$ cat src/rtl/pidx_seq_pkg.sv
// pidx_pkg: shared definitions for the pidx sequencer and its datapath sibling.
//   PIDX_BSW : log2 of byte lanes per beat
//   PIDX_BS  : byte lanes per beat
//   PIDX_WW  : element length width (max length 2^WW-1 < BS)
//   state_e  : sequencer states
//   beat_t   : one beat descriptor as seen by pidx
package pidx_pkg;

    localparam int PIDX_BSW = 5;
    localparam int PIDX_BS  = 1 << PIDX_BSW;
    localparam int PIDX_WW  = 9 - PIDX_BSW;

    typedef enum logic [0:0] {
        ST_FILL = 1'b0,
        ST_EMIT = 1'b1
    } state_e;

    typedef struct packed {
        logic [PIDX_BSW:0]                  inum;
        logic [PIDX_BS-1:0][PIDX_WW-1:0]    ilen;
        logic [PIDX_BS-1:0][PIDX_BSW-1:0]   ipos;
        logic [PIDX_BS-1:0][PIDX_BSW:0]     psum;
        logic [PIDX_BSW:0]                  bytes;
        logic                               last;
    } beat_t;

endpackage

$ cat src/rtl/pidx_seq_if.sv
// pidx_seq_if: element-descriptor input stream and beat-descriptor output
// stream of the pidx sequencer.
//   in_valid/in_ready/in_len/in_last : one element length per accepted cycle
//   out_valid/out_ready              : beat handshake
//   out_inum/ilen/ipos/psum/bytes/last : beat descriptor fields
// Modports: slave = sequencer side, master = element source / beat consumer.
interface pidx_seq_if;
    import pidx_pkg::*;

    logic                               in_valid;
    logic                               in_ready;
    logic [PIDX_WW-1:0]                 in_len;
    logic                               in_last;

    logic                               out_valid;
    logic                               out_ready;
    logic [PIDX_BSW:0]                  out_inum;
    logic [PIDX_BS-1:0][PIDX_WW-1:0]    out_ilen;
    logic [PIDX_BS-1:0][PIDX_BSW-1:0]   out_ipos;
    logic [PIDX_BS-1:0][PIDX_BSW:0]     out_psum;
    logic [PIDX_BSW:0]                  out_bytes;
    logic                               out_last;

    modport slave (
        input  in_valid, in_len, in_last, out_ready,
        output in_ready, out_valid, out_inum, out_ilen, out_ipos,
               out_psum, out_bytes, out_last
    );

    modport master (
        output in_valid, in_len, in_last, out_ready,
        input  in_ready, out_valid, out_inum, out_ilen, out_ipos,
               out_psum, out_bytes, out_last
    );

endinterface

$ cat src/rtl/pidx_seq.sv
// pidx_seq: packs a stream of variable-length elements into beats of BS byte
// lanes and emits one packing descriptor per beat for the pidx datapath.
// An element straddling a beat boundary is split; its remainder opens the
// next beat at slot 0.
//   clk : clock
//   rst : synchronous active-high reset
//   bus : pidx_seq_if.slave (element input stream, beat output stream)
module pidx_seq
    import pidx_pkg::*;
#(
    parameter int VLEN = 256,
    parameter int BSW  = PIDX_BSW
) (
    input  logic        clk,
    input  logic        rst,
    pidx_seq_if.slave   bus
);

    localparam int BS = 1 << BSW;
    localparam int WW = 9 - BSW;
    localparam logic [BSW:0] BS_W = (BSW+1)'(BS);

    localparam logic [0:0] FILL = ST_FILL;
    localparam logic [0:0] EMIT = ST_EMIT;

    // The interface and beat_t are sized by the package, so the instance
    // must agree with it; BSW >= 5 guarantees a carry fits in one beat.
    if (BSW < 5 || BSW != PIDX_BSW) begin : g_bad_bsw
        $error("pidx_seq: BSW must be >= 5 and equal pidx_pkg::PIDX_BSW");
    end
    if (VLEN != 8 * BS) begin : g_bad_vlen
        $error("pidx_seq: VLEN must equal 8*BS");
    end

    logic [0:0]                 state;
    logic [BSW:0]               count;
    logic [BSW:0]               fill;
    logic [BS-1:0][WW-1:0]      ilen_r;
    logic [BS-1:0][BSW-1:0]     ipos_r;
    logic [BS-1:0][BSW:0]       psum_r;
    logic                       carry_vld;
    logic [WW-1:0]              carry_len;
    logic [BSW-1:0]             carry_pos;
    logic                       carry_last;
    logic                       last_pend;

    logic [BSW:0]               len_x;
    logic [BSW:0]               room;
    logic [BSW:0]               take;
    logic                       split;
    logic [BSW-1:0]             slot;

    // take = min(len, room); split when the element overruns the beat.
    always_comb begin
        len_x = (BSW+1)'(bus.in_len);
        room  = BS_W - fill;
        split = len_x > room;
        take  = split ? room : len_x;
        // count < BS whenever FILL is active, so the low bits index the slot
        slot  = count[BSW-1:0];
    end

    always_ff @(posedge clk) begin
        if (rst) begin
            state      <= FILL;
            count      <= '0;
            fill       <= '0;
            ilen_r     <= '0;
            ipos_r     <= '0;
            psum_r     <= '0;
            carry_vld  <= 1'b0;
            carry_len  <= '0;
            carry_pos  <= '0;
            carry_last <= 1'b0;
            last_pend  <= 1'b0;
        end else if (state == FILL) begin
            if (bus.in_valid) begin
                // zero-length non-last elements occupy no slot
                if (len_x != '0) begin
                    ilen_r[slot] <= take[WW-1:0];
                    ipos_r[slot] <= '0;
                    psum_r[slot] <= fill + take;
                    count        <= count + 1'b1;
                    fill         <= fill + take;
                    if (split) begin
                        carry_vld  <= 1'b1;
                        carry_len  <= bus.in_len - take[WW-1:0];
                        carry_pos  <= take[BSW-1:0];
                        carry_last <= bus.in_last;
                        state      <= EMIT;
                    end else if (fill + take == BS_W || count == BS_W - 1'b1) begin
                        state <= EMIT;
                    end
                end
                if (bus.in_last) begin
                    last_pend <= 1'b1;
                    state     <= EMIT;
                end
            end
        end else if (bus.out_ready) begin
            ilen_r <= '0;
            ipos_r <= '0;
            psum_r <= '0;
            count  <= '0;
            fill   <= '0;
            if (carry_vld) begin
                // remainder of the split element opens the next beat
                ilen_r[0] <= carry_len;
                ipos_r[0] <= carry_pos;
                psum_r[0] <= (BSW+1)'(carry_len);
                count     <= (BSW+1)'(1);
                fill      <= (BSW+1)'(carry_len);
                carry_vld <= 1'b0;
                last_pend <= carry_last;
                // a frame-final carry is emitted on its own without new input
                if (!carry_last) begin
                    state <= FILL;
                end
            end else begin
                last_pend <= 1'b0;
                state     <= FILL;
            end
        end
    end

    beat_t beat;

    always_comb begin
        beat.inum  = count;
        beat.ilen  = ilen_r;
        beat.ipos  = ipos_r;
        beat.psum  = psum_r;
        beat.bytes = fill;
        // a pending carry means the frame still has one more beat
        beat.last  = last_pend && !carry_vld;
    end

    assign bus.in_ready  = (state == FILL);
    assign bus.out_valid = (state == EMIT);
    assign bus.out_inum  = beat.inum;
    assign bus.out_ilen  = beat.ilen;
    assign bus.out_ipos  = beat.ipos;
    assign bus.out_psum  = beat.psum;
    assign bus.out_bytes = beat.bytes;
    assign bus.out_last  = beat.last;

endmodule

$ cat src/flat_wrapper.sv
// flat-port wrapper written by rule: the top's interface ports become plain ports
module pidx_seq_flat import pidx_pkg::*;
#(
    parameter int VLEN = 256,
    parameter int BSW  = PIDX_BSW
)
  (clk, rst, bus_in_valid, bus_in_len, bus_in_last, bus_out_ready, bus_in_ready, bus_out_valid, bus_out_inum, bus_out_ilen, bus_out_ipos, bus_out_psum, bus_out_bytes, bus_out_last);
  pidx_seq_if bus_i ();
  input  logic clk;
  input  logic rst;
  input wire logic [$bits(bus_i.in_valid)-1:0] bus_in_valid;
  input wire logic [$bits(bus_i.in_len)-1:0] bus_in_len;
  input wire logic [$bits(bus_i.in_last)-1:0] bus_in_last;
  input wire logic [$bits(bus_i.out_ready)-1:0] bus_out_ready;
  output wire logic [$bits(bus_i.in_ready)-1:0] bus_in_ready;
  output wire logic [$bits(bus_i.out_valid)-1:0] bus_out_valid;
  output wire logic [$bits(bus_i.out_inum)-1:0] bus_out_inum;
  output wire logic [$bits(bus_i.out_ilen)-1:0] bus_out_ilen;
  output wire logic [$bits(bus_i.out_ipos)-1:0] bus_out_ipos;
  output wire logic [$bits(bus_i.out_psum)-1:0] bus_out_psum;
  output wire logic [$bits(bus_i.out_bytes)-1:0] bus_out_bytes;
  output wire logic [$bits(bus_i.out_last)-1:0] bus_out_last;
  assign bus_i.in_valid = bus_in_valid;
  assign bus_i.in_len = bus_in_len;
  assign bus_i.in_last = bus_in_last;
  assign bus_i.out_ready = bus_out_ready;
  assign bus_in_ready = bus_i.in_ready;
  assign bus_out_valid = bus_i.out_valid;
  assign bus_out_inum = bus_i.out_inum;
  assign bus_out_ilen = bus_i.out_ilen;
  assign bus_out_ipos = bus_i.out_ipos;
  assign bus_out_psum = bus_i.out_psum;
  assign bus_out_bytes = bus_i.out_bytes;
  assign bus_out_last = bus_i.out_last;
  pidx_seq #(.VLEN(VLEN), .BSW(BSW)) u_core (.clk(clk), .rst(rst), .bus(bus_i));
endmodule
$ cat config.mk
export PLATFORM = asap7
export DESIGN_NAME = pidx_seq_flat
export DESIGN_NICKNAME = d
export VERILOG_FILES = /design/src/rtl/pidx_seq_pkg.sv /design/src/rtl/pidx_seq_if.sv /design/src/rtl/pidx_seq.sv /design/src/flat_wrapper.sv
export SDC_FILE = /design/constraint.sdc
export NUM_CORES = 1
export LEC_CHECK = 0
export BUFFER_PORTS_ARGS = -buffer_cell BUFx4_ASAP7_75t_R
export CAP_MARGIN = 5
export CELL_PAD_IN_SITES_DETAIL_PLACEMENT = 0
export CELL_PAD_IN_SITES_GLOBAL_PLACEMENT = 1
export CORE_MARGIN = 1
export CORE_UTILIZATION = 40
export CORNER = BC
export CTS_BUF_LIST = BUFx8_ASAP7_75t_R
export CTS_CLUSTER_SIZE = 24
export DETAILED_ROUTE_END_ITERATION = 16
export PLACE_DENSITY = 0.84
export SETUP_SLACK_MARGIN = 5.0
export SLEW_MARGIN = 40
export SYNTH_ARGS = -nofsm -noshare
export SYNTH_HDL_FRONTEND = slang
export SYNTH_SLANG_ARGS = --single-unit
export TNS_END_PERCENT = 30
$ cat constraint.sdc
# times in ps, capacitances in fF
create_clock -name clk -period 410 [get_ports clk]
set_input_delay 20.5 -clock clk [delete_from_list [all_inputs] [get_ports clk]]
set_output_delay 20.5 -clock clk [all_outputs]
set_load 2 [all_outputs]
# Word level (Yosys, flattened, before mapping)
# Cells that the tools add are included.
# Widths: inputs -> output; s select.
dict set report totals {
  reg_bits 505
  input_bits 9
  output_inout_bits 495
  elab_cells 182
}
dict set report op_classes {
  addsub 4
  n_lt_le_gt_ge 3
  eq_ne 3
  n_mux 52
  bitwise 3
  reduce_logical 13
}
# operator count
set op_table {}
lappend op_table {{$mux 192} 4}
lappend op_table {{$mux 160} 4}
lappend op_table {{$mux 128} 4}
lappend op_table {{$bwmux 192} 1}
lappend op_table {{$and 160x160->160} 1}
lappend op_table {{$not 160->160} 1}
lappend op_table {{$bwmux 128} 1}
lappend op_table {{$mux 6} 10}
lappend op_table {{$demux 6 s5} 1}
lappend op_table {{$demux 5 s5} 1}
lappend op_table {{$demux 4 s5} 1}
lappend op_table {{$mux 1} 20}
lappend op_table {{$mux 4} 3}
lappend op_table {{$mux 5} 2}
lappend op_table {{$reduce_and 4->1} 2}
lappend op_table {{$reduce_bool 2->1} 4}
lappend op_table {{$add 6x1->6 const B} 1}
lappend op_table {{$add 6x6->6} 1}
lappend op_table {{$eq 6x5->1 const B} 1}
lappend op_table {{$eq 6x6->1 const B} 1}
lappend op_table {{$gt 4x6->1} 1}
lappend op_table {{$lt 5x6->1 const B} 1}
lappend op_table {{$reduce_and 3->1} 2}
lappend op_table {{$reduce_bool 6->1} 1}
lappend op_table {{other kinds (8)} 9}

# Depth between registers and ports, before layout
# Gate-level depths: netlist of run 1.
dict set report logic_depth {
  depth_word 12
  depth_mapped 18
  depth_no_buf 13
}

# Worst setup path after synthesis of run 1
# No wires, ideal clock.
dict set report synth_path {
  path_kind {register to register}
  from {register u_core.fill[2] (netlist: u_core.bus.out_bytes[2])}
  to {register u_core.psum_r, in the netlist u_core.bus.out_psum[51]}
  arrival_ps 419.6
  slack_ps -24.6
  path_stages_with_launch 19
  path_buffers 5
  synth_period_minus_slack_ps 434.6
  path_cell_list {DFFHQNx1 BUFx6f AND3x1 XNOR2x1 AO22x2 AO21x1 BUFx6f NOR2x1 AO21x1 BUFx2 BUFx2 FAx1 INVx1 FAx1 XOR2x2 XNOR2x2 BUFx2 OAI22x1 AND2x2}
}
dict set report synth_between {
  elab_chain_len 8
}
# item line
set synth_rtl {}
lappend synth_rtl {{start, declared} pidx_seq.sv:37} ;# logic [BSW:0] fill;
lappend synth_rtl {{start signal, assigned} pidx_seq.sv:84} ;# fill <= fill + take;
lappend synth_rtl {{start signal, assigned} pidx_seq.sv:112} ;# fill <= (BSW+1)'(carry_len);
lappend synth_rtl {{$sub 6x6->6} pidx_seq.sv:56} ;# room = BS_W - fill;
lappend synth_rtl {{$gt 4x6->1} pidx_seq.sv:57} ;# split = len_x > room;
lappend synth_rtl {{$mux 6} pidx_seq.sv:58} ;# take = split ? room : len_x;
lappend synth_rtl {{$add 6x6->6 (*)} pidx_seq.sv:82} ;# psum_r[slot] <= fill + take;
lappend synth_rtl {{$bwmux 192 (*)} pidx_seq.sv:82}
lappend synth_rtl {{$mux 192 (*)} pidx_seq.sv:79} ;# if (len_x != '0) begin
lappend synth_rtl {{$mux 192 (*)} pidx_seq.sv:77} ;# if (bus.in_valid) begin
lappend synth_rtl {{$mux 192 (*)} pidx_seq.sv:76} ;# end else if (state == FILL) begin
lappend synth_rtl {{end signal, assigned by index} pidx_seq.sv:82}
lappend synth_rtl {{end, declared} pidx_seq.sv:40} ;# logic [BS-1:0][BSW:0] psum_r;
# Every way passes the cells marked *; elsewhere a longest branch is shown, timed or not. The select of a mux whose other input is x is not followed.
# A chain may end at the register's enable or synchronous reset.

# Worst setup path in the final report of run 1
dict set report layout_path {
  from {register u_core.fill[2] (netlist: u_core.bus.out_bytes[2])}
  to {register u_core.psum_r, in the netlist u_core.bus.out_psum[171]}
}
# Same word-level chain as after synthesis.

==> results.txt, run 1 <==
- The critical path contains buffers and inverters numbering 3 combined.
- Number of sinks handled by clock tree synthesis: approximately 500
* Sequential element share of the synthesized area: 0.5355
- Largest area contributor in the netlist: DFFHQNx1
- Kind of capture point of the worst setup path: flop
* Post-Route Utilization: 0.4989
- Place WS: about 0.54 ps
* Final sum of negative setup slack: 0 ps
- After detailed routing, the number of remaining DRC violations is 0.
- The synthesized netlist occupies a cell area of 274.4 um2.
* Horizontal die dimension: approximately 28 um
- Final worst path period share: 0.9542
- The detailed router finished its first iteration with 550 violations.
- In the synthesized netlist, the cells that appear most often are INVx1 (519), DFFHQNx1 (504), OAI22x1 (263), NOR2x1 (153), BUFx2 (147).
- For the pin with the worst max-slew slack, the measured transition is 158.0 ps.
- In the global route stage, overall resource usage came out at 0.1124.
- TritonCTS created 56 clock buffers.
- The slowest stage of the critical path belongs to the cell DFFHQNx2.
- M4 wire len: ~1000 um
* Global-route wire length before repair: 11.04 mm
- In this run the static leakage power is 207.6 nW.
- The core region is approximately 680 um2.
- Power density over cell area: ~11000 nW/um2
- For this run, the number of Yosys warnings is 1.
- After detailed routing, the number of vias per cell comes to a little over 7.
- Last weighted congestion value of the routability-driven placer: roughly 0.6
- Entering global routing, the biggest net connects 53 pins.
- Flip-flop and latch count after synthesis: between 500 and 600
- The flow ran to the end, and the final reports show no timing, DRC or antenna violations.
- Clock root cell: BUFx8
- Area enclosed by the die boundary: 794.8 um2
- Number of standard cells after synthesis: 1989
- Largest stage delay on the critical path: 56 ps
* Fraction of layout instances using a drive strength above 1: 0.2986
- Net Count, Synth: 2000
- Count of antenna-violating nets left after detailed routing: 0
* Async set or reset register ratio after synthesis: 0
- Highest clock rate: 2556 MHz
- Dominant delay contributor by cell family on the critical path: compound AO/OA/AOI/OAI gates
- Via count of the first global-routing pass: between 15000 and 20000
- The worst path in the final design needs a cycle of 391.2 ps, including I/O delays and setup.
- Worst hold margin: 5.954 ps
* Effective utilization at floorplan: 0.4051
* Class of the most critical setup path: reg2reg
* Clock buffer depth: 3
* Post-synth top area share: 0.5355
- The clock tree synthesis step divided the H-tree into 2 levels.
* Fin. max-slew vios: 0
- Most frequent cell after synthesis: INVx1
- IR drop worst, VDD: 0.004161 V
- 504 I/O pins were placed.
- Counting the fill cells in the layout gives 3380.
- Wires add up to approximately 7.7 mm.
- Row Count: 96
- Overall via count from detail_route: 19330
- Averaged over all synthesized cells, the footprint is between 0.1 and 0.15 um2.
- Area grow syn2layout: 23.15%
- Clock-pin slew was measured on the worst setup and hold paths at roughly 12 ps.
- After the last flow step, the layout net total stands at around 2400.
- The first TritonRoute pass finished after 6 iterations.
- Worst-skew pair later-pin latency: around 69 ps
* Fin. Hold Viols: 0
- Once layout is complete, the cells apart from fillers number 2709.
- In the final routing, the length of wire on M2 measures approximately 2.8 mm.
* Post-route setup slack: 18.78 ps
- IO buf count: between 500 and 600
* Final number of setup-violating endpoints: 0
- Setup crit start kind: flop
- Vertical die dimension: between 20 and 30 um
* Number of antenna cells inserted: 0
- Total placed cells including tap cells: between 2000 and 3000
* Count of cell types in the netlist: 37
* Critical Path RT: around 460 ps
- Max cap viols: 0
- At the worst endpoint, the arrival time is around 440 ps.
- TritonCTS built the clock tree.
* Post-DR wirelength/cell: about 2.8 um
- RSZ-0062 raised after global routing: no
- Traced cell by cell, the critical path runs through BUFx3 -> OR3x1 -> OA211x2 -> AO21x2 -> AO21x2 -> FAx1 -> INVx1 -> FAx1 -> XOR2x2 -> XNOR2x2 -> BUFx6f -> OAI22x1.
- Max-Slew Margin vs Limit: 0.5062
- Worst-path maximum fanout: 19
- M3 layer wire length in the routed design: 3.493 mm
- Clock skew after layout: between 6 and 7 ps
- In the post-synthesis netlist, the biggest area contributors are DFFHQNx1 (54%), OAI22x1 (14%), INVx1 (8.3%).
- Summed over all layers, the global routing overflow is 0.
* Ys flop type: DFFHQNx1
* Class of the most critical hold timing path: in2reg
- HPWL Detailed: ~5.7 mm
state kept, by name (all words and copies together), names as in the netlist:
register              count
u_core.last_pend          1
u_core.carry_len          4
u_core.bus.out_ilen     128
u_core.carry_last         1
u_core.bus.out_valid      1
u_core.bus.out_psum     192
u_core.bus.out_inum       6
u_core.carry_vld          1
u_core.bus.out_ipos     160
u_core.carry_pos          4
u_core.bus.out_bytes      6
final cells by class:
cell class | count | area [um2] | area share
Inverter | 523 | 22.95 | 0.06790
Sequential cell | 504 | 147.0 | 0.4349
Clock buffer | 71 | 12.42 | 0.03675
Clock inverter | 26 | 1.371 | 0.004055
Tap cell | 241 | 7.028 | 0.02079
Timing Repair Buffer | 539 | 54.73 | 0.1619
Multi-Input combinational cell | 805 | 92.48 | 0.2736
routing by layer:
metal | part of all wire | global-route usage | vias to the layer above
M6 | 0 | 0 | 0
M4 | 0.13 | 0.05620 | 400
M1 | - | - | 7181
M5 | 0.049 | 0.03073 | 0
M7 | 0 | 0 | -
M2 | 0.37 | 0.2471 | 10390
M3 | 0.45 | 0.2182 | 1352
worst paths after layout:
kind / start / cells past startpoint / to / slack, ps
setup / recovery: u_core.bus.out_bytes[2] / 12 / u_core.bus.out_psum[171] / 19
hold / removal: bus_in_valid / 5 / u_core.last_pend / 6
setup reg to reg: u_core.bus.out_bytes[2] / 12 / u_core.bus.out_psum[171] / 19
hold reg to reg: u_core.bus.out_psum[115] / 1 / u_core.bus.out_psum[115] / 35
placed cells by master (no fill, tap or decap), types with 11 or more instances in the layout:
| cell | synthesis | routed |
|---|---|---|
| DFFHQNx1 | 504 | 502 |
| XNOR2x2 | 11 | 11 |
| AO21x1 | 37 | 35 |
| AOI21x1 | 11 | 11 |
| BUFx3 | 3 | 23 |
| AO32x1 | 28 | 28 |
| OA211x2 | 26 | 26 |
| BUFx8 | 0 | 71 |
| OR2x2 | 15 | 15 |
| NOR2x1 | 153 | 153 |
| INVx1 | 519 | 537 |
| NAND2x1 | 31 | 31 |
| BUFx4 | 0 | 503 |
| AOI211x1 | 13 | 13 |
| OAI22x1 | 263 | 263 |
| OR3x1 | 70 | 70 |
| AND3x1 | 52 | 51 |
| AND2x2 | 25 | 25 |
| OA21x2 | 20 | 20 |
report_power, final:
group          switching, mW  internal, mW  total [mW]
clock network          0.666         0.796        1.46
logic                  0.335         0.137       0.472
registers             0.0157          1.88        1.89
total                   1.02          2.81        3.83
tightest hold or removal path: stages:
cell and delay [ps]:
BUFx4 17, AND2x2 16, NAND2x1 9, AO21x1 15, AOI21x1 7
through the flow:
step | area [um2] | total power [mW]
6_report | 338.0 | 3.829
3_5_place_dp | 323.5 | 2.419
4_1_cts | 338.0 | 3.842
2_1_floorplan | 274.7 | 2.329
3_3_place_gp | 323.5 | 2.417
5_1_grt | 338.0 | 3.914
logic make-up after synthesis:
logic type,after synthesis,share of synthesized area
DFF,504,0.5355
and+or+nand+nor,358,0.1152
AOI/OAI and AO/OA,430,0.2110
adders and majority gates,3,0.001966
xor gates and xnor gates,14,0.008235
buffers and inverters,680,0.1280
timing repair:
item / 4_1_cts / 5_1_grt
endpoints found under the setup margin: 15 / 56
pin swaps: 1 / 0
endpoints found under the hold margin: 17 / 0
resized for setup: 0 / 2
hold buffers: 7 / 0
setup buffers: 2 / 0
Power figures use the tool's default switching activity.
==> run 2, diff against run 1 <==
ABC_AREA = 1   (was not set)
CORE_UTILIZATION = 39   (was 40)
PLACE_DENSITY = 0.83   (was 0.84)
==> results.txt, run 2 <==
- Minimum clock period: between 300 and 400 ps
* Count of cell types in the netlist: 30
- Number of antenna cells inserted: 0
- Post-synth top area share: 0.5371
- Number of standard cells after synthesis: just over 2000
- Summed over all layers, the global routing overflow is 0.
- Data on the critical path is required at its endpoint by 473 ps.
- HPWL Detailed: 6.100 mm
- After synthesis the cells add up to 273.6 um2.
- Clock-pin slew was measured on the worst setup and hold paths at 12 ps.
- Final worst path period share: 0.9353
* Switching part of the total: 0.2864
* Pre-Repair DR Iteration Count: 4
* H-tree Lvls: 2
* Global-route wire length before repair: 11.34 mm
- Area grow syn2layout: 25.02%
- Share of power burned in the clock network: 0.358
- The worst pin sits at a relative slew slack of 0.5463.
- IO buf count: between 500 and 600
* Number of top-level design ports: about 500
* Highest clock rate: between 2000 and 3000 MHz
- Leaving out fill and tap cells, the most frequent cells in the layout are INVx1 (557), BUFx4 (503), DFFHQNx1 (502).
* Average footprint of a synthesized cell: 0.1324 um2
- Last weighted congestion value of the routability-driven placer: ~0.6
* Clock buffer depth: 3
- Switching component of the power: about 1.2 mW
* Row Count: 97
- Setup violations remaining at the end of the flow were counted as 0.
- Fin. Hold Viols: 0
- Cell area after placement: 326.6 um2
- Summed area of non-filler cells in the final layout: roughly 340 um2
* Via count of the first global-routing pass: between 15000 and 20000
- Net total in the final layout: roughly 2600
* IR drop worst, VDD: ~0.0045 V
- Post-route setup slack: 26.54 ps
- The die covers about 810 um2.
- Leaving out fill and tap cells, the most frequent cell in the layout is INVx1.
- Yosys warns: 1
* Effective utilization at floorplan: 0.3948
- Sequential Area: roughly 150 um2
- The worst setup path is launched from a flop.
- Adding up every negative setup slack in the final design gives 0 ps.
- Of all cell types, the one taking the most synthesized area is DFFHQNx1.
* Clock buffers created by TritonCTS: 57
- The region available for standard cell placement spans a little under 700 um2.
- Cell-internal power: ~2.9 mW
- Ys flop type: DFFHQNx1
- The worst hold path belongs to the class in2reg.
- Largest net degree at the start of global routing: 61
- Sequential share of power: 0.474
* Area used by multi-input combinational logic: roughly 95 um2
* Class of the most critical setup path: reg2reg
- Status: finished clean
* Count of filler cells inserted in the layout: ~3500
- TritonCTS built the clock tree.
* Most frequent cell after synthesis: INVx1
- Top area cells in the synthesized netlist: DFFHQNx1 (54%), INVx1 (8.6%), AND2x2 (6.7%)
- After detailed routing, the average wire length per cell comes to between 2 and 3 um.
- The share of the Yosys chip area taken by registers is 0.5371.
- Fin. max-slew vios: 0
- Largest register FFs: between 150 and 200
- Power density over cell area: roughly 12000 nW/um2
- In this run the remaining antenna-violating nets after routing total 0.
* Overall via count from detail_route: just over 20000
- For this block, the initial DRC count from the detailed router was between 400 and 500.
- Net Count, Synth: roughly 2100
- Counting flops with an async set or reset pin after synthesis yields a share of 0.
- For the pin with the worst max-slew slack, the measured transition is 145.2 ps.
* Clock skew after layout: around 7.3 ps
- Worst hold margin: roughly 6.5 ps
- In this run the worst path has a maximum fanout of 12.
- Most common library cells after synthesis: INVx1 (540), DFFHQNx1 (504), AND2x2 (209), AO32x1 (152), NAND2x1 (119)
- At the worst endpoint, the arrival time is roughly 450 ps.
- The root buffer cell chosen for the clock tree is BUFx8.
* Static Leakage: between 200 and 250 nW
* Total Power: 4.060 mW
- Flip-flop and latch count after synthesis: between 500 and 600
* Place WS: -6.121 ps
- Setup repair after global routing left no endpoint under its margin.
- Max-cap violations in this run came to 0.
* Fraction of layout instances using a drive strength above 1: 0.3443
- Total routing resource utilization after global routing: 0.1154
- The clock drives a little over 500 sinks.
* Vertical die dimension: 28.49 um
- Using the TritonRoute via totals, the vias-per-cell ratio works out to 7.100.
* Kind of capture point of the worst setup path: flop
- Horizontal die dimension: about 28 um
- After detailed routing, the number of remaining DRC violations is 0.
* Worst-skew pair later-pin latency: 70 ps
* Combinational share of power: 0.168
- The final layout contains routed wiring with a total length of 8.069 mm.
==> run 2: changes by cell type after synthesis, moves of 26 or more <==
cell,before,now
OR3x1,70,2
OAI21x1,9,71
NAND2x1,31,119
AOI21x1,11,37
AND2x2,25,209
AO22x1,0,92
BUFx2,147,90
NOR2x1,153,71
AO32x1,28,152
OAI22x1,263,1
==> run 2: cells by family after synthesis <==
| family | after synthesis | synth area share |
|---|---|---|
| buffers and inverters | 647 | 0.1167 |
| XOR/XNOR | 6 | 0.003517 |
| AND/OR/NAND/NOR | 479 | 0.1576 |
| AO/OA/AOI/OAI | 428 | 0.1836 |
| flip-flops | 504 | 0.5371 |
| adder cells (fa/ha/maj) | 2 | 0.001492 |
==> run 2: path summary, 6_finish.rpt <==
| kind | startpoint | end | slack, ps | cells past startpoint |
|---|---|---|---|---|
| max reg2reg | u_core.bus.out_bytes[1] | u_core.bus.out_psum[70] | 27 | 19 |
| max | u_core.bus.out_bytes[1] | u_core.bus.out_psum[70] | 27 | 19 |
| min reg2reg | u_core.carry_len[1] | u_core.carry_len[1] | 37 | 1 |
| min | bus_in_last | u_core.bus.out_valid | 7 | 4 |
==> run 2: cell type report <==
| type | instances | share of cell area |
|---|---|---|
| multi-input combinational | 915 | 0.2769 |
| clock buffer | 69 | 0.03529 |
| inverter | 544 | 0.06990 |
| sequential | 504 | 0.4297 |
| clock inverter | 29 | 0.004646 |
| timing repair buffer | 550 | 0.1629 |
| tap | 243 | 0.02071 |
==> run 2: timing repair <==
item	CTS	global route
pin swaps	1	2
hold buffers	10	0
gates resized for setup	1	2
setup buffers	2	10
endpoints found under the hold margin	43	0
setup endpoints to repair	45	52
==> run 2: layer usage <==
metal	wire [um]	GRT usage	vias to the layer above
M7	0	0	-
M6	1	0	0
M5	410	0.02983	2
M4	995	0.04900	417
M3	3905	0.2424	1406
M2	2756	0.2411	10920
M1	-	-	7521
==> run 2: power groups by stage <==
stage / clock (mW) / sequential, mW / combinational (mW)
global route: 1.52 / 1.92 / 0.708
global placement: 0 / 1.98 / 0.657
floorplan: 0 / 1.98 / 0.521
finish: 1.45 / 1.92 / 0.681
detailed placement: 0 / 1.98 / 0.660
CTS: 1.46 / 1.93 / 0.664
==> run 2: worst max-delay path: stages (launching register included) <==
cell and delay, ps:
DFFHQNx1 39, BUFx3 22, NAND2x2 15, NOR2x2 17, NAND3x1 14, NAND2x1 10
NOR2x1 16, OAI21x1 20, INVx2 17, AO21x1 19, INVx1 9, FAx1 28
NOR2x1 18, AOI21x1 17, NAND2x1 9, AOI21x1 17, NOR2x2 17, NAND2x2 28
BUFx6f 25, OAI21x1 9
==> run 2: per-stage QoR <==
stage / instances / util
after floorplan: 2066 / -
after global placement: 2734 / 0.4713
after detailed placement: 2734 / 0.4713
after CTS: 2844 / 0.4923
after global routing: 2854 / 0.4936
final: 2854 / 0.4936
==> run 3, diff against run 2 <==
clock period = 320 ps   (was 410 ps; I/O delays follow)
==> results.txt, run 3 (synthesis results as in run 2) <==
* Last weighted congestion value of the routability-driven placer: just under 0.6
- Vertical die dimension: 28.49 um
- Effective utilization at floorplan: 0.3948
- Class of the most critical hold timing path: in2reg
* Place WS: -30.09 ps
- Counting the buffers created by CTS gives 56.
- IR drop worst, VDD: ~0.0052 V
* Row Count: 97
* Reg clk slew, reported paths: around 12 ps
- Summed over all cells, the static leakage comes to 237.8 nW.
- The critical path contains buffers and inverters numbering 4 combined.
* Largest register FFs: 192
- Final hold analysis gives a worst-case slack of just over 3 ps.
- Net total in the final layout: between 2000 and 3000
* Cell-by-cell trace of the critical path: BUFx3 -> NOR2x1 -> NOR2x1 -> NAND2x1 -> OAI21x1 -> OAI21x1 -> AND2x2 -> AO21x2 -> INVx3 -> FAx1 -> NOR2x1 -> AOI21x1 -> BUFx3 -> AOI21x1 -> NAND2x1 -> NAND2x2 -> BUFx12f -> OAI21x1
- Cell with the largest stage delay on the worst path: DFFHQNx2
* Most common cell after layout, fill and taps aside: INVx1
* Fraction of layout instances using a drive strength above 1: 0.3646
- Area enclosed by the die boundary: between 800 and 900 um2
- Post-route DRC violation count: 0
- In this run the most critical hold path is launched from bus_in_last.
- Clock buffer depth: 3
- Compared with the post-synthesis result, the final layout area differs by 27.24%.
* Clock tree from TritonCTS: done
* Highest clock rate: 2849 MHz
- Final worst path period share: 1.097
- The tree is rooted in a BUFx8.
- RSZ-0062 raised after global routing: yes
- Worst-path maximum fanout: 17
- Worst-skew pair later-pin latency: 68 ps
* Post-route setup slack: -30.97 ps
- Worst-case hold path end point: u_core.last_pend
- Clock skew after layout: ~5.5 ps
- M4 wire len: between 1 and 1.5 mm
- The final hold violation count came to 0.
* First-iteration detailed-routing DRC count: 443
- Total routing resource utilization after global routing: 0.1164
- The clock tree synthesis step divided the H-tree into 2 levels.
- Via count of the first global-routing pass: about 18000
* WP data arrival: approximately 410 ps
* Minimum clock period: about 350 ps
* Global route total overflow: 0
* Most frequent cells in the layout: INVx1 (552), BUFx4 (503), DFFHQNx1 (503)
- Post-Route Utilization: 0.5024
- Worst reg-to-reg path cell count: 18
* Number of sinks handled by clock tree synthesis: roughly 500
* M3 layer wire length in the routed design: around 3.9 mm
- Largest net degree at the start of global routing: 63
- Horizontal die dimension: 28.49 um
- The number of pins exceeding their max-slew limit in the final report came to 0.
* Total Routed Length: between 8 and 9 mm
- The worst hold path passes through 4 cells.
- STA classifies the critical path endpoint as a flop.
* Global-route wire length before repair: around 11 mm
* IO buf count: approximately 500
* Pre-Repair DR Iteration Count: 4
* Power density over cell area: roughly 15000 nW/um2
* Critical Path RT: around 380 ps
- Total Power: about 5.4 mW
* Post-DR wirelength/cell: 2.812 um
- FF-to-FF setup slack: -31 ps
* Launch point of the worst reg-to-reg path: u_core.bus.out_bytes[2]
- WL M2: 2.811 mm
- HPWL Detailed: around 6.2 mm
- The checks that failed: setup timing.
* Core Area: 693.0 um2
* Status: finished, violations left
- a little over 500 I/O pins were placed.
- The largest single stage delay on the critical path is about 53 ps.
- Count of antenna-violating nets left after detailed routing: 0
- STA classifies the critical path startpoint as a flop.
- In this run the tightest slew margin relative to its limit is 0.4320.
- Number of antenna cells inserted: 0
- In the routed layout, each cell is associated on average with a via count of 7.039.
- Overall via count from detail_route: a little over 20000
- The worst setup path is of the reg2reg kind.
* Max cap viols: 0
- Endpoint of the lowest-slack register-to-register path: u_core.bus.out_psum[190]
- Final number of setup-violating endpoints: approximately 130
- Worst Tran Pin Value: roughly 180 ps
* Dominant delay contributor by cell family on the critical path: simple AND/OR/NAND/NOR gates
run 3: cell types whose count changed in the layout (fill, tap and decap cells not counted), moves of 2 or more:
| cell | change |
|---|---|
| AO22x1 | -12 |
| INVx2 | +4 |
| INVx4 | -2 |
| BUFx3 | +41 |
| INVx1 | -5 |
| AO22x2 | +12 |
| INVx3 | +2 |
| BUFx6f | +12 |
| BUFx12f | +2 |
| BUFx2 | +3 |
run 3: power by group:
group	internal, mW	switching, mW	leakage (nW)	total [mW]
Sequential	2.44	0.0229	83.2	2.46
Combinational	0.418	0.648	144	1.07
Clock	0.978	0.850	11.1	1.83
run 3: layout make-up:
class,instances,area (um2)
fillers,3495,344.8
flip-flops and latches,504,147.0
multi-input cells,915,95.03
repair buffers,608,61.79
inverters,544,23.94
clock buffers,68,11.90
well taps,243,7.086
clock inverters,27,1.429
run 3: how the worst max path moves through the flow:
| stage | from | end | slack [ps] | cells after the start |
|---|---|---|---|---|
| 6_report | u_core.bus.out_bytes[2] | u_core.bus.out_psum[190] | -31 | 18 |
| 5_1_grt | u_core.bus.out_bytes[0] | u_core.bus.out_psum[149] | -39 | 19 |
| 4_1_cts | u_core.bus.out_bytes[1] | u_core.bus.out_psum[149] | -26 | 19 |
| 3_5_place_dp | u_core.bus.out_bytes[0] | u_core.bus.out_psum[89] | -30 | 19 |
| 3_3_place_gp | u_core.bus.out_bytes[0] | u_core.bus.out_psum[146] | -25 | 16 |
| 2_1_floorplan | u_core.bus.out_bytes[1] | u_core.bus.out_psum[71] | -47 | 19 |
run 3: worst register-to-register path, delay by kind of cell (launching register included):
family                     cells  stage delay (ps)
AOI/OAI and AO/OA              6               94
adders and majority gates      1               29
buffers and inverters          4               61
DFF                            1               53
and+or+nand+nor                7              101
run 3: repair_timing:
action	in CTS	in global routing
endpoints found under the setup margin	132	143
setup buffers	9	4
hold buffers	13	0
pin swaps	26	16
cloned	4	1
endpoints found under the hold margin	26	0
gates resized for setup	13	21
run 3: routing by layer:
metal | vias up | global-route usage | part of all wire
M1 | 7632 | - | -
M5 | 0 | 0.03082 | 0.050
M3 | 1476 | 0.2392 | 0.48
M7 | - | 0 | 0
M6 | 0 | 0 | 0
M2 | 10970 | 0.2471 | 0.34
M4 | 397 | 0.05159 | 0.13
run 3: metrics by stage:
stage	std cells	setup TNS [ps]	cell area, um2
global placement	2783	-2238	331.4
global route	2909	-3851	348.2
finish	2909	-2704	348.2
CTS	2904	-1969	347.1
detailed placement	2783	-2980	331.4
floorplan	2066	-5132	274.0
